==> src/rtl/row_renderer.sv <==
`default_nettype none
// row_renderer rev 1.0: clears a line buffer to BG_COLOR, then paints entity squares covering the row in table order.
// Optional macro ROW_RENDERER_TRANSPARENT_EN: entities coloured TRANSPARENT_KEY are skipped.
module row_renderer #(
  parameter int XW = 9,
  parameter int ROW_LEN = 320,
  parameter int YW = 8,
  parameter int SW = 5,
  parameter int CW = 24,
  parameter int ENT_AW = 8,
  parameter logic [CW-1:0] BG_COLOR = 24'h000000,
  parameter logic [CW-1:0] TRANSPARENT_KEY = 24'hFF00FF,
  localparam int ENT_W = CW + SW + YW + XW
) (
  input  logic              clock,
  input  logic              reset_reset,
  input  logic              row_start,
  input  logic              screen_start,
  input  logic [ENT_AW:0]   entities_number,
  output logic [ENT_AW-1:0] ent_addr,
  input  logic [ENT_W-1:0]  ent_data,
  output logic [XW-1:0]     wr_addr,
  output logic [CW-1:0]     wr_data,
  output logic              wren,
  output logic              busy,
  output logic              row_done,
  output logic [YW-1:0]     cur_row,
  output logic              overrun
);

  localparam logic [XW:0]   LEN     = (XW+1)'(ROW_LEN);
  localparam logic [XW-1:0] LAST_PX = XW'(ROW_LEN - 1);

`ifdef ROW_RENDERER_TRANSPARENT_EN
  localparam bit KEY_EN = 1'b1;
`else
  localparam bit KEY_EN = 1'b0;
`endif

  typedef enum logic [2:0] {
    S_IDLE, S_CLEAR, S_FETCH, S_CHECK, S_DRAW, S_DONE
  } state_t;

  state_t          state;
  logic [XW-1:0]   px;
  logic [XW:0]     px_end;
  logic [ENT_AW:0] n_ent;
  logic [CW-1:0]   draw_color;
  logic            zero_pending;

  logic [XW-1:0] ent_x;
  logic [YW-1:0] ent_y;
  logic [SW-1:0] ent_side;
  logic [CW-1:0] ent_color;
  logic [YW:0]   y_end;
  logic [XW:0]   x_end;
  logic [XW:0]   clip_end;
  logic          y_hit;
  logic          x_ok;
  logic          keyed;
  logic          hit;
  logic          last_ent;

  assign {ent_color, ent_side, ent_y, ent_x} = ent_data;

  // Sums are one bit wider than their operands so squares near the edge never wrap.
  assign y_end    = {1'b0, ent_y} + (YW+1)'(ent_side);
  assign x_end    = {1'b0, ent_x} + (XW+1)'(ent_side);
  assign clip_end = (x_end > LEN) ? LEN : x_end;
  assign y_hit    = (ent_side != '0) && (cur_row >= ent_y) && ({1'b0, cur_row} < y_end);
  assign x_ok     = ({1'b0, ent_x} < LEN);
  assign keyed    = KEY_EN && (ent_color == TRANSPARENT_KEY);
  assign hit      = y_hit && x_ok && !keyed;
  assign last_ent = ({1'b0, ent_addr} == (n_ent - (ENT_AW+1)'(1)));

  always_ff @(posedge clock or negedge reset_reset) begin
    if (!reset_reset) begin
      state        <= S_IDLE;
      px           <= '0;
      px_end       <= '0;
      n_ent        <= '0;
      draw_color   <= '0;
      zero_pending <= 1'b1;
      ent_addr     <= '0;
      wr_addr      <= '0;
      wr_data      <= '0;
      wren         <= 1'b0;
      busy         <= 1'b0;
      row_done     <= 1'b0;
      cur_row      <= '0;
      overrun      <= 1'b0;
    end else begin
      wren     <= 1'b0;
      row_done <= 1'b0;
      if (screen_start) begin
        overrun      <= 1'b0;
        zero_pending <= 1'b1;
      end
      // A row_start while busy aborts the current row and starts the next one from CLEAR.
      if (row_start) begin
        if (state != S_IDLE) overrun <= 1'b1;
        cur_row      <= (screen_start || zero_pending) ? '0 : cur_row + YW'(1);
        zero_pending <= 1'b0;
        n_ent        <= entities_number;
        px           <= '0;
        busy         <= 1'b1;
        state        <= S_CLEAR;
      end else begin
        case (state)
          S_IDLE: ;
          S_CLEAR: begin
            wren    <= 1'b1;
            wr_addr <= px;
            wr_data <= BG_COLOR;
            px      <= px + XW'(1);
            if (px == LAST_PX) begin
              ent_addr <= '0;
              state    <= (n_ent == '0) ? S_DONE : S_FETCH;
            end
          end
          S_FETCH: state <= S_CHECK;
          S_CHECK: begin
            if (hit) begin
              px         <= ent_x;
              px_end     <= clip_end;
              draw_color <= ent_color;
              state      <= S_DRAW;
            end else if (last_ent) begin
              state <= S_DONE;
            end else begin
              ent_addr <= ent_addr + ENT_AW'(1);
              state    <= S_FETCH;
            end
          end
          S_DRAW: begin
            wren    <= 1'b1;
            wr_addr <= px;
            wr_data <= draw_color;
            px      <= px + XW'(1);
            if (({1'b0, px} + (XW+1)'(1)) == px_end) begin
              if (last_ent) begin
                state <= S_DONE;
              end else begin
                ent_addr <= ent_addr + ENT_AW'(1);
                state    <= S_FETCH;
              end
            end
          end
          S_DONE: begin
            busy     <= 1'b0;
            row_done <= 1'b1;
            state    <= S_IDLE;
          end
          default: state <= S_IDLE;
        endcase
      end
    end
  end

endmodule
`default_nettype wire
==> config.mk <==
export PLATFORM = ihp-sg13g2
export DESIGN_NAME = row_renderer
export DESIGN_NICKNAME = d
export VERILOG_FILES = /design/src/rtl/row_renderer.sv
export SDC_FILE = /design/constraint.sdc
export NUM_CORES = 1
export LEC_CHECK = 0
export ABC_AREA = 1
export BUFFER_PORTS_ARGS = -buffer_cell sg13g2_buf_2
export CAP_MARGIN = 25
export CORE_UTILIZATION = 45
export CTS_CLUSTER_DIAMETER = 80
export DETAILED_ROUTE_END_ITERATION = 6
export PLACE_DENSITY_LB_ADDON = 0.25
export RECOVER_POWER = 50
export SETUP_SLACK_MARGIN = 0.4
export SLEW_MARGIN = 20
export SYNTH_ARGS = -nofsm -noshare
export SYNTH_HDL_FRONTEND = slang
export SYNTH_SLANG_ARGS = --single-unit
export TNS_END_PERCENT = 1
==> constraint.sdc <==
create_clock -name clock -period 4.8 [get_ports clock]
set_clock_uncertainty 0.2 [all_clocks]
set_input_delay 0.72 -clock clock [delete_from_list [all_inputs] [get_ports clock]]
set_output_delay 0.72 -clock clock [all_outputs]
set_load 0.005 [all_outputs]
==> impl_metrics.json, run 1 <==
{
  "run_status": "finished with violations",
  "violations": "max-fanout violations",
  "diode_insertion_count_for_antenna_repair": 0,
  "power.internal_mw": 1.96,
  "h-tree-depth": 4,
  "clock_tree.buffer_depth": 2,
  "power.density_cell_area_nw_per_um2": 202,
  "criticalPathCategory": "in2reg",
  "tapcell.inserted": 0,
  "synth.area.top_cells": "sg13g2_dfrbpq_1 50%, sg13g2_nand2_1 15%, sg13g2_o21ai_1 8.4%",
  "hold-path-endpoint": "wr_data[23]$_DFFE_PN0P_",
  "synth.top_cells.by_count": "218 x sg13g2_nand2_1, 108 x sg13g2_dfrbpq_1, 97 x sg13g2_o21ai_1",
  "multi_input_comb_area_um2": 4430,
  "ctsRootBufferMaster": "sg13g2_buf_8",
  "combPwrFrac_pct": 14.3,
  "antenna_violating_nets_post_route": 0,
  "netlist_area_um2": 10500,
  "crit_required_ns": 4.77,
  "clkLatencyLatePin_ns": 0.30,
  "worst_hold_path_type": "reg2reg",
  "yosysMostFrequentCell": "sg13g2_nand2_1",
  "clkTransAtPathRegs_ns": 0.03,
  "synth_cells": 744,
  "wl_per_cell_um": 22.2,
  "worstHoldPathCells": 2,
  "antenna_found_initial": 0,
  "post-cts-setup-buffers": 0,
  "post_cts_resize_count": 0,
  "total_leakage_power_nw": 717,
  "worstSetupStartpointType": "input port",
  "ys_warn_count": 1,
  "post_route_cells_drive_above_1_share_pct": 10.2,
  "drt-vias-per-instance": 5.66,
  "wire_length_of_the_first_global_routing_pass_mm": 32.0,
  "rsz_0062_raised_after_global_routing": "no",
  "path_depth_of_the_worst_reg2reg_path": 15,
  "drv_slew": 0,
  "synthesis.nets": 803,
  "synth.distinct_cells": 28,
  "first_global_vias": 5344,
  "achievable-frequency_ghz": 0.393,
  "sequential_cell_area_um2": 5290,
  "die_area_um2": 35200,
  "initial_utilization_pct": 45.6,
  "setup_total_negative_slack_ns": 0,
  "place.gp.congestion": 0.524,
  "grt_max_degree": 17,
  "core_area_um2": 23000,
  "worst-path-max-fanout": 8,
  "post_synth.cell_area_avg_um2": 14.1,
  "area_delta_synth_final_pct": 17.0,
  "tightestPinTransition_ns": 0.297,
  "critical_path_sink_type": "flip-flop",
  "finalCritPeriodShare_pct": 53.1,
  "clock_period_minus_worst_slack_ns": 2.55,
  "yosysTopAreaCellShare_pct": 50.4,
  "drt-pass1-iter-count": 4,
  "drv_fanout": 1,
  "slew-limit-headroom_pct": 88.2,
  "placedInstanceArea_um2": 11600,
  "routed-wl-metal4_um": 400,
  "final_hold_viol_count": 0,
  "critical_path.reg2reg.endpoint": "ent_addr[3]$_DFFE_PN0P_",
  "tritoncts_num_sinks": 108,
  "die_height_um": 188,
  "dieWidth_um": 188,
  "yosysSeqAreaShare_pct": 50.4,
  "routed-via-count": 5063,
  "setup.reg_to_reg.worst_slack_ns": 2.63,
  "setup_slack_ns": 2.25,
  "max_cap_viol_count": 0,
  "post-synth-top-area-cell": "sg13g2_dfrbpq_1",
  "detail_route.wirelength.metal2_mm": 9.64,
  "preCtsSetupSlack_ns": 1.95,
  "metal3_length_mm": 9.79,
  "final_cell_area_um2": 12300,
  "fill_cells": 1390,
  "cp.arrival_ns": 2.51,
  "io_count": 112,
  "power.share.clock_pct": 30.6,
  "cts-buffers-inserted": 17,
  "route.final.wire_length_mm": 19.8,
  "fin_nets": 952,
  "dp_hpwl_mm": 16.2,
  "min_from": "wr_data[23]$_DFFE_PN0P_",
  "port-buffer-count": 111,
  "dominantRegCellSynth": "sg13g2_dfrbpq_1",
  "dr.first_iter.drc_count": 237,
  "worst_r2r_startpoint": "px[0]$_DFFE_PN0P_",
  "rows": 40,
  "finalSetupViolCount": 0,
  "drt_drc_violations_left": 0,
  "cts_hold_buffers": 0,
  "power.share.sequential_pct": 55.2,
  "synth-seq-cells": 108,
  "power.net_switching_mw": 0.521,
  "max-vdd-ir-drop_uv": 2730,
  "swShare_pct": 21.0,
  "globalRouteTotalUtil_pct": 7.67,
  "grt.overflow.total": 0,
  "cts_tree": "built"
}
[layout by cell type (no fill, tap or decap), types with 12 or more instances in the layout]
cell type / count
sg13g2_buf_16: 16
sg13g2_inv_1: 99
sg13g2_nand3_1: 44
sg13g2_nand2_1: 218
sg13g2_a21oi_1: 24
sg13g2_buf_2: 62
sg13g2_nor2_1: 44
sg13g2_o21ai_1: 97
sg13g2_buf_1: 95
sg13g2_xnor2_1: 18
sg13g2_dfrbpq_1: 108
sg13g2_nor3_1: 12
[how the worst max path moves through the flow]
stage,startpoint,endpoint,depth (start not counted)
after floorplan,ent_data[18],draw_color[4]$_DFFE_PN0P_,16
after global placement,ent_data[17],draw_color[15]$_DFFE_PN0P_,18
after detailed placement,ent_data[18],draw_color[16]$_DFFE_PN0P_,17
after CTS,ent_data[18],draw_color[16]$_DFFE_PN0P_,17
after global routing,ent_data[17],draw_color[16]$_DFFE_PN0P_,18
final,ent_data[17],draw_color[16]$_DFFE_PN0P_,18
[critical path, stage by stage]
cell	delay [ns]
sg13g2_buf_2	0.08
sg13g2_nand2_1	0.09
sg13g2_o21ai_1	0.11
sg13g2_nand2_1	0.14
sg13g2_nand3_1	0.10
sg13g2_nand3_1	0.11
sg13g2_nand2_1	0.05
sg13g2_nand2_1	0.05
sg13g2_nand2_1	0.04
sg13g2_nand3_1	0.08
sg13g2_nand2_1	0.07
sg13g2_nand3_1	0.14
sg13g2_inv_2	0.13
sg13g2_buf_1	0.15
sg13g2_buf_1	0.16
sg13g2_buf_1	0.17
sg13g2_nand2_1	0.08
sg13g2_o21ai_1	0.05
[kinds of logic (layout without fill, tap and decap cells)]
| kind of cell | Yosys count | count (layout) | share of synthesized area [%] |
|---|---|---|---|
| compound gates | 129 | 129 | 11.3 |
| xor+xnor | 29 | 29 | 4.01 |
| buf+inv | 123 | 274 | 7.33 |
| flops | 108 | 108 | 50.4 |
| mux | 3 | 3 | 0.519 |
| simple gates | 352 | 352 | 26.3 |
[registers in the layout, indices dropped and copies added, names as in the netlist]
| name | flops |
|---|---|
| draw_color | 24 |
| wr_data | 24 |
| n_ent | 9 |
| px | 9 |
| px_end | 9 |
| wr_addr | 9 |
| cur_row | 8 |
| ent_addr | 8 |
| state | 3 |
| busy | 1 |
| overrun | 1 |
| row_done | 1 |
| wren | 1 |
| zero_pending | 1 |
[power by group through the flow]
stage	clock, mW	combinational [mW]	sequential (mW)
after floorplan	0	0.252	1.36
after global placement	0	0.354	1.37
after detailed placement	0	0.361	1.38
after CTS	0.771	0.364	1.37
after global routing	0.802	0.404	1.38
final	0.757	0.354	1.37
[routing by layer]
layer   up-vias  part of all wire [%]  global-route usage [%]
Metal3       74                    49                    13.5
Metal1     2746                     -                       -
Metal5        -                     0                       0
Metal4        0                   2.0                       0
Metal2     2243                    49                    17.5
[final cells by class]
cell class              count  area share (%)
repair buffers            157            10.2
clock buffers              17            6.11
flip-flops and latches    108            43.1
inverters                  96            4.27
clock inverters             4           0.177
multi-input cells         513            36.1
[metrics by stage]
stage | cells | power [mW] | hold WS [ns] | utilization, %
floorplan | 744 | 1.61 | 0.0756 | -
global placement | 874 | 1.73 | 0.0767 | 50.4
detailed placement | 874 | 1.74 | 0.0807 | 50.4
CTS | 895 | 2.50 | 0.0900 | 53.7
global route | 895 | 2.58 | 0.102 | 53.3
finish | 895 | 2.48 | 0.0876 | 53.3
(Power assumes the default switching activity.)
==> inputs of run 2 (changes only) <==
--- a/config.mk
+++ b/config.mk
@@ -5,7 +5,7 @@
 export SDC_FILE = /design/constraint.sdc
 export NUM_CORES = 1
 export LEC_CHECK = 0
-export ABC_AREA = 1
+export ABC_AREA = 0
 export BUFFER_PORTS_ARGS = -buffer_cell sg13g2_buf_2
 export CAP_MARGIN = 25
 export CORE_UTILIZATION = 45
==> constraint.sdc (replaced) <==
create_clock -name clock -period 2.1 [get_ports clock]
set_clock_uncertainty 0.2 [all_clocks]
set_input_delay 0.315 -clock clock [delete_from_list [all_inputs] [get_ports clock]]
set_output_delay 0.315 -clock clock [all_outputs]
set_load 0.005 [all_outputs]
==> run 2 against run 1 <==
Compared with the run above: worst hold slack worse by 0.074 ns; non-clock buffer count up 71; clock power up 130%; synthesized cell count down 7.9%; cell count down 1.3%; the run still ends with max-fanout violations unresolved; clock-buffer cell count unchanged.
==> impl_metrics.json, run 2 <==
{
  "hold-path-endpoint": "n_ent[8]$_DFFE_PN0P_",
  "max-vdd-ir-drop_uv": 5430,
  "synth.distinct_cells": 37,
  "slew-limit-headroom_pct": 87.6,
  "synth.area.top_cells": "sg13g2_dfrbpq_1 46%, sg13g2_mux2_1 8.5%, sg13g2_o21ai_1 5.4%",
  "synthesis.nets": 744,
  "cts-buffers-inserted": 17,
  "setup.reg_to_reg.worst_slack_ns": 0.09,
  "worst_hold_path_type": "in2reg",
  "tritoncts_num_sinks": 108,
  "post_route_cells_drive_above_1_share_pct": 19.1,
  "path_depth_of_the_worst_reg2reg_path": 10,
  "tightestPinTransition_ns": 0.312,
  "wire_length_of_the_first_global_routing_pass_mm": 37.0,
  "fin_nets": 940,
  "mostFrequentLayoutCells": "102 x sg13g2_dfrbpq_1, 100 x sg13g2_buf_2, 83 x sg13g2_buf_1, 68 x sg13g2_o21ai_1, 59 x sg13g2_inv_1",
  "achievable-frequency_ghz": 0.498,
  "placedInstanceArea_um2": 12400,
  "globalRouteTotalUtil_pct": 8.22,
  "drv_slew": 0,
  "antenna_found_initial": 0,
  "clkLatencyLatePin_ns": 0.30,
  "die_area_um2": 37900,
  "timing.critical_path.from": "px[0]$_DFFE_PN0P_",
  "place.gp.congestion": 0.570,
  "initial_utilization_pct": 46.5,
  "grt.overflow.total": 0,
  "dominantRegCellSynth": "sg13g2_dfrbpq_1",
  "drv_fanout": 1,
  "cts_tree": "built",
  "cp_cell_sequence": "and3_1, nand3_1, nor4_1, nor3_1, nand2b_1, or4_1, a21o_2, buf_8, o21ai_1, a21oi_2",
  "routed-via-count": 5604,
  "preCtsSetupSlack_ns": -0.0481,
  "criticalPathCategory": "reg2reg",
  "io_count": 112,
  "critical_path_sink_type": "flip-flop",
  "cp.arrival_ns": 1.97,
  "drt-vias-per-instance": 6.35,
  "placed_cells_incl_taps": 823,
  "crit_required_ns": 2.07,
  "netlist_area_um2": 11500,
  "final_core_util_pct": 57.0,
  "power.density_cell_area_nw_per_um2": 432,
  "total_leakage_power_nw": 769,
  "clkTransAtPathRegs_ns": 0.03,
  "ctsRootBufferMaster": "sg13g2_buf_8",
  "h-tree-depth": 4,
  "synth_cells": 685,
  "setup_slack_ns": 0.0933,
  "mostFrequentLayoutCell": "sg13g2_dfrbpq_1",
  "finalSetupViolCount": 0,
  "synth.top_cells.by_count": "108 x sg13g2_dfrbpq_1, 68 x sg13g2_o21ai_1, 55 x sg13g2_inv_1",
  "worst_r2r_startpoint": "px[0]$_DFFE_PN0P_",
  "cpPeakStageDelay_ns": 0.22,
  "grt_max_degree": 17,
  "slowest_library_cell_on_the_worst_path": "sg13g2_nor4_1",
  "final_hold_viol_count": 0,
  "drt-pass1-iter-count": 5,
  "largest_registers": "draw_color: 24 flops, wr_data: 24 flops",
  "rows": 41,
  "worstHoldPathCells": 2,
  "wl_per_cell_um": 27.1,
  "critical_path.reg2reg.endpoint": "ent_addr[4]$_DFFE_PN0P_",
  "drt_drc_violations_left": 0,
  "finalCritPeriodShare_pct": 95.6,
  "yosysTopAreaCellShare_pct": 46.1,
  "clock_period_minus_worst_slack_ns": 2.01,
  "max_cap_viol_count": 0,
  "rsz_0062_raised_after_global_routing": "yes",
  "diode_insertion_count_for_antenna_repair": 0,
  "dr.first_iter.drc_count": 440,
  "dieWidth_um": 195,
  "clock_tree.buffer_depth": 2,
  "tapcell.inserted": 0,
  "post-layout-total-power_mw": 6.08,
  "core_area_um2": 24700,
  "finish.cell_count_without_fillers": 883,
  "dp_hpwl_mm": 18.3,
  "post_synth.cell_area_avg_um2": 16.8,
  "die_height_um": 195,
  "port-buffer-count": 111,
  "first_global_vias": 5677,
  "yosysSeqAreaShare_pct": 46.1,
  "worst-path-max-fanout": 6,
  "min_from": "entities_number[8]",
  "yosysMostFrequentCell": "sg13g2_dfrbpq_1",
  "final_cell_area_um2": 14100,
  "route.final.wire_length_mm": 23.9,
  "violations": "max-fanout violations",
  "run_status": "finished with violations",
  "worstSetupStartpointType": "flip-flop",
  "antenna_violating_nets_post_route": 0,
  "post-synth-top-area-cell": "sg13g2_dfrbpq_1",
  "synth-seq-cells": 108,
  "ys_warn_count": 1,
  "area_delta_synth_final_pct": 22.5
}
[run 2: cell count changes after synthesis, moves of 13 or more]
cell and delta:
sg13g2_inv_1 -40, sg13g2_a22oi_1 +35, sg13g2_mux2_1 +51, sg13g2_nor2b_1 +15, sg13g2_nand3_1 -31, sg13g2_o21ai_1 -29, sg13g2_nor3_1 +13, sg13g2_nand2_1 -186
[run 2: timing repair]
item	4_1_cts	5_1_grt
hold endpoints to repair	18	7
resized for setup	6	52
setup buffers	11	3
setup endpoints to repair	61	72
gates cloned	0	0
pin swaps	6	30
hold buffers	18	7
[run 2: kinds of logic (layout without fill, tap and decap cells)]
family | Yosys count | after routing | share of synthesized area [%]
XOR/XNOR | 25 | 25 | 3.16
multiplexers | 54 | 54 | 8.53
AND/OR/NAND/NOR | 219 | 219 | 17.5
flip-flops | 108 | 108 | 46.1
AO/OA/AOI/OAI | 173 | 173 | 15.4
buffers and inverters | 106 | 304 | 9.35
[run 2: how the worst max path moves through the flow]
stage / depth (start not counted) / slack [ns] / end
after global placement: 12 / 0.02 / px_end[7]$_DFFE_PN0P_
after CTS: 10 / 0.1 / ent_addr[4]$_DFFE_PN0P_
after global routing: 11 / -0.008 / ent_addr[4]$_DFFE_PN0P_
final: 10 / 0.09 / ent_addr[4]$_DFFE_PN0P_
after floorplan: 14 / 0.07 / ent_addr[4]$_DFFE_PN0P_
after detailed placement: 12 / -0.05 / ent_addr[4]$_DFFE_PN0P_
[run 2: worst max-delay path: cells and delay by family (launching register included)]
kind | cells | cell delay [ns]
AO/OA/AOI/OAI | 3 | 0.40
buffers and inverters | 1 | 0.10
flip-flops | 1 | 0.20
AND/OR/NAND/NOR | 6 | 0.97
[run 2: per-stage QoR]
stage / TNS [ns] / hold WS (ns)
2_1_floorplan: 0 / 0.0702
3_3_place_gp: 0 / 0.0767
3_5_place_dp: -0.541 / 0.0840
4_1_cts: 0 / 0.00142
5_1_grt: -0.0123 / 0.00119
6_report: 0 / 0.0133
[run 2: final cells by class]
cell class	instances	area, µm²
fill	1308	10600
clock inverter	4	21.8
clock buffer	17	749
sequential	108	5300
timing repair buffer	228	2510
inverter	55	299
multi-input combinational	471	5190
[run 2: layer usage]
metal	global-route usage [%]	wire [µm]	vias to the layer above
Metal5	0	1	-
Metal4	0.278	986	2
Metal2	20.1	12600	2558
Metal1	-	-	2863
Metal3	13.2	10400	181
[run 2: where the power goes]
part	internal (mW)	switching, mW
Combinational	0.540	0.609
Clock	1.15	0.585
Sequential	3.06	0.132
==> inputs of run 3 (changes only) <==
--- a/config.mk
+++ b/config.mk
@@ -8,7 +8,7 @@
 export ABC_AREA = 0
 export BUFFER_PORTS_ARGS = -buffer_cell sg13g2_buf_2
 export CAP_MARGIN = 25
-export CORE_UTILIZATION = 45
+export CORE_UTILIZATION = 52
 export CTS_CLUSTER_DIAMETER = 80
 export DETAILED_ROUTE_END_ITERATION = 6
 export PLACE_DENSITY_LB_ADDON = 0.25
==> run 3 against run 2 <==
Compared with the run above: the flow still finishes with violations (max-fanout violations); first-iteration DRC count is 30% lower; largest cell class unchanged; critical endpoint is now ent_addr[6]$_DFFE_PN0P_; power is 1.1% lower; fmax is 2.5% lower; die area is 11% lower; sequential power hardly changed; routed wire length is 4.3% lower; register-to-register slack worse by 0.05 ns; global-route usage is 0.87 points higher.
==> impl_metrics.json, run 3 (synthesis results as in run 2) <==
{
  "tapcell.inserted": 0,
  "timing.critical_path.from": "px[2]$_DFFE_PN0P_",
  "grt.overflow.total": 0,
  "crit_required_ns": 2.07,
  "final_cell_area_um2": 13600,
  "clkTransAtPathRegs_ns": 0.03,
  "violations": "max-fanout violations",
  "clkLatencyLatePin_ns": 0.29,
  "metal3_length_mm": 9.57,
  "ctsRootBufferMaster": "sg13g2_buf_8",
  "clock_tree.buffer_depth": 2,
  "tightestPinTransition_ns": 0.352,
  "detail_route.wirelength.metal2_mm": 12.4,
  "metal4_usage_pct": 0.0531,
  "post_route_cells_drive_above_1_share_pct": 17.8,
  "antenna_violating_nets_post_route": 0,
  "wl_per_cell_um": 26.1,
  "preCtsSetupSlack_ns": -0.0303,
  "worst_hold_slack_ns": 0.0164,
  "port-buffer-count": 111,
  "grt_max_degree": 17,
  "fill_cells": 1082,
  "cpPeakStageDelay_ns": 0.20,
  "max-vdd-ir-drop_uv": 11300,
  "final_core_util_pct": 63.8,
  "critical_path_sink_type": "flip-flop",
  "worstHoldPathCells": 2,
  "criticalPathCategory": "reg2reg",
  "worstSetupStartpointType": "flip-flop",
  "clock_period_minus_worst_slack_ns": 2.06,
  "setup.reg_to_reg.worst_slack_ns": 0.04,
  "finalSetupViolCount": 0,
  "first_global_vias": 5454,
  "gr_busiest_metal": "Metal2",
  "metal2_usage_pct": 23.5,
  "drv_slew": 0,
  "drt-vias-per-instance": 6.31,
  "dp_hpwl_mm": 17.8,
  "cp_cell_sequence": "and3_2, and4_2, mux2_1, nor4_2, a21oi_2, or4_1, a21o_2, buf_8, or3_1, a21oi_2",
  "slew-limit-headroom_pct": 86.0,
  "initial_utilization_pct": 53.9,
  "wire_length_of_the_first_global_routing_pass_mm": 36.0,
  "tritoncts_num_sinks": 108,
  "path_depth_of_the_worst_reg2reg_path": 10,
  "mostFrequentLayoutCell": "sg13g2_dfrbpq_1",
  "die_area_um2": 33700,
  "power.density_cell_area_nw_per_um2": 442,
  "rsz_0062_raised_after_global_routing": "yes",
  "antenna_found_initial": 0,
  "run_status": "finished with violations",
  "worst_r2r_startpoint": "px[2]$_DFFE_PN0P_",
  "cp.arrival_ns": 2.03,
  "die_height_um": 184,
  "globalRouteTotalUtil_pct": 9.09,
  "routed-via-count": 5530,
  "hold-path-endpoint": "n_ent[8]$_DFFE_PN0P_",
  "max_cap_viol_count": 0,
  "achievable-frequency_ghz": 0.486,
  "metal3_usage_pct": 13.8,
  "final_hold_viol_count": 0,
  "diode_insertion_count_for_antenna_repair": 0,
  "total_leakage_power_nw": 570,
  "drv_fanout": 1,
  "crit_family": "simple AND/OR/NAND/NOR gates",
  "drt-pass1-iter-count": 5,
  "placedInstanceArea_um2": 12300,
  "routed-wl-metal4_um": 938,
  "dieWidth_um": 184,
  "worstPathBufferInverterCount": 1,
  "place.gp.congestion": 0.512,
  "critical_path.reg2reg.endpoint": "ent_addr[6]$_DFFE_PN0P_",
  "drt_drc_violations_left": 0,
  "slowest_library_cell_on_the_worst_path": "sg13g2_dfrbpq_2",
  "h-tree-depth": 4,
  "mostFrequentLayoutCells": "101 x sg13g2_dfrbpq_1, 100 x sg13g2_buf_1, 97 x sg13g2_buf_2, 68 x sg13g2_o21ai_1, 58 x sg13g2_inv_1",
  "route.final.wire_length_mm": 22.9,
  "worst_hold_path_type": "in2reg",
  "worst-path-max-fanout": 7,
  "fin_nets": 934,
  "dr.first_iter.drc_count": 310,
  "largest_registers": "draw_color: 24 flops, wr_data: 24 flops",
  "post-layout-total-power_mw": 6.01,
  "io_count": 112,
  "setup_slack_ns": 0.0426,
  "area_delta_synth_final_pct": 18.4,
  "rows": 38,
  "cts_tree": "built",
  "finalCritPeriodShare_pct": 98.0,
  "min_from": "entities_number[8]",
  "timing.critical_path.mode_cell": "sg13g2_a21oi_2",
  "core_area_um2": 21300,
  "cts-buffers-inserted": 17
}
-- run 3: cell types whose count changed in the layout (fill, tap and decap cells not counted), moves of 3 or more --
| cell | previous run | this run |
|---|---|---|
| sg13g2_buf_2 | 100 | 97 |
| sg13g2_dlygate4sd3_1 | 25 | 17 |
| sg13g2_buf_1 | 83 | 100 |
| sg13g2_buf_8 | 14 | 6 |
| sg13g2_buf_16 | 22 | 16 |
-- run 3: worst max-delay path by stage --
| stage | cells past startpoint | slack, ns | to |
|---|---|---|---|
| floorplan | 14 | 0.07 | ent_addr[4]$_DFFE_PN0P_ |
| CTS | 11 | 0.06 | ent_addr[6]$_DFFE_PN0P_ |
| finish | 10 | 0.04 | ent_addr[6]$_DFFE_PN0P_ |
| global placement | 12 | 0.02 | draw_color[0]$_DFFE_PN0P_ |
| detailed placement | 12 | -0.03 | draw_color[4]$_DFFE_PN0P_ |
| global route | 10 | -0.06 | ent_addr[3]$_DFFE_PN0P_ |
-- run 3: layer usage --
| layer | vias up | share of wire, % |
|---|---|---|
| Metal5 | - | 0 |
| Metal4 | 0 | 4.1 |
| Metal3 | 194 | 42 |
| Metal2 | 2487 | 54 |
| Metal1 | 2849 | - |
-- run 3: cell type report --
| type | count | area (µm²) | share of cell area [%] |
|---|---|---|---|
| repair buffers | 222 | 2040 | 15.0 |
| flip-flops and latches | 108 | 5300 | 39.0 |
| inverters | 55 | 301 | 2.21 |
| multi-input cells | 471 | 5180 | 38.1 |
| clock buffers | 17 | 749 | 5.51 |
| clock inverters | 4 | 21.8 | 0.160 |
-- run 3: power breakdown --
group | switching [mW] | internal, mW
Sequential | 0.123 | 3.06
Clock | 0.580 | 1.15
Combinational | 0.605 | 0.492
Total | 1.31 | 4.70
-- run 3: worst reg2reg max path: cells and delay by family, from the launching register on --
| family | cells | stage delay (ns) |
|---|---|---|
| buffers and inverters | 1 | 0.11 |
| AO/OA/AOI/OAI | 3 | 0.39 |
| multiplexers | 1 | 0.19 |
| AND/OR/NAND/NOR | 5 | 0.86 |
| flip-flops | 1 | 0.20 |
-- run 3: timing repair --
| item | CTS | global route |
|---|---|---|
| setup buffers | 11 | 10 |
| gates resized for setup | 5 | 23 |
| hold endpoints to repair | 9 | 8 |
| endpoints found under the setup margin | 51 | 65 |
| pin swaps | 3 | 12 |
| hold buffers | 9 | 8 |
-- run 3: through the flow --
stage	std cells	TNS, ns
floorplan	685	0
global placement	818	0
detailed placement	818	-0.137
CTS	859	0
global route	877	-0.221
finish	877	0
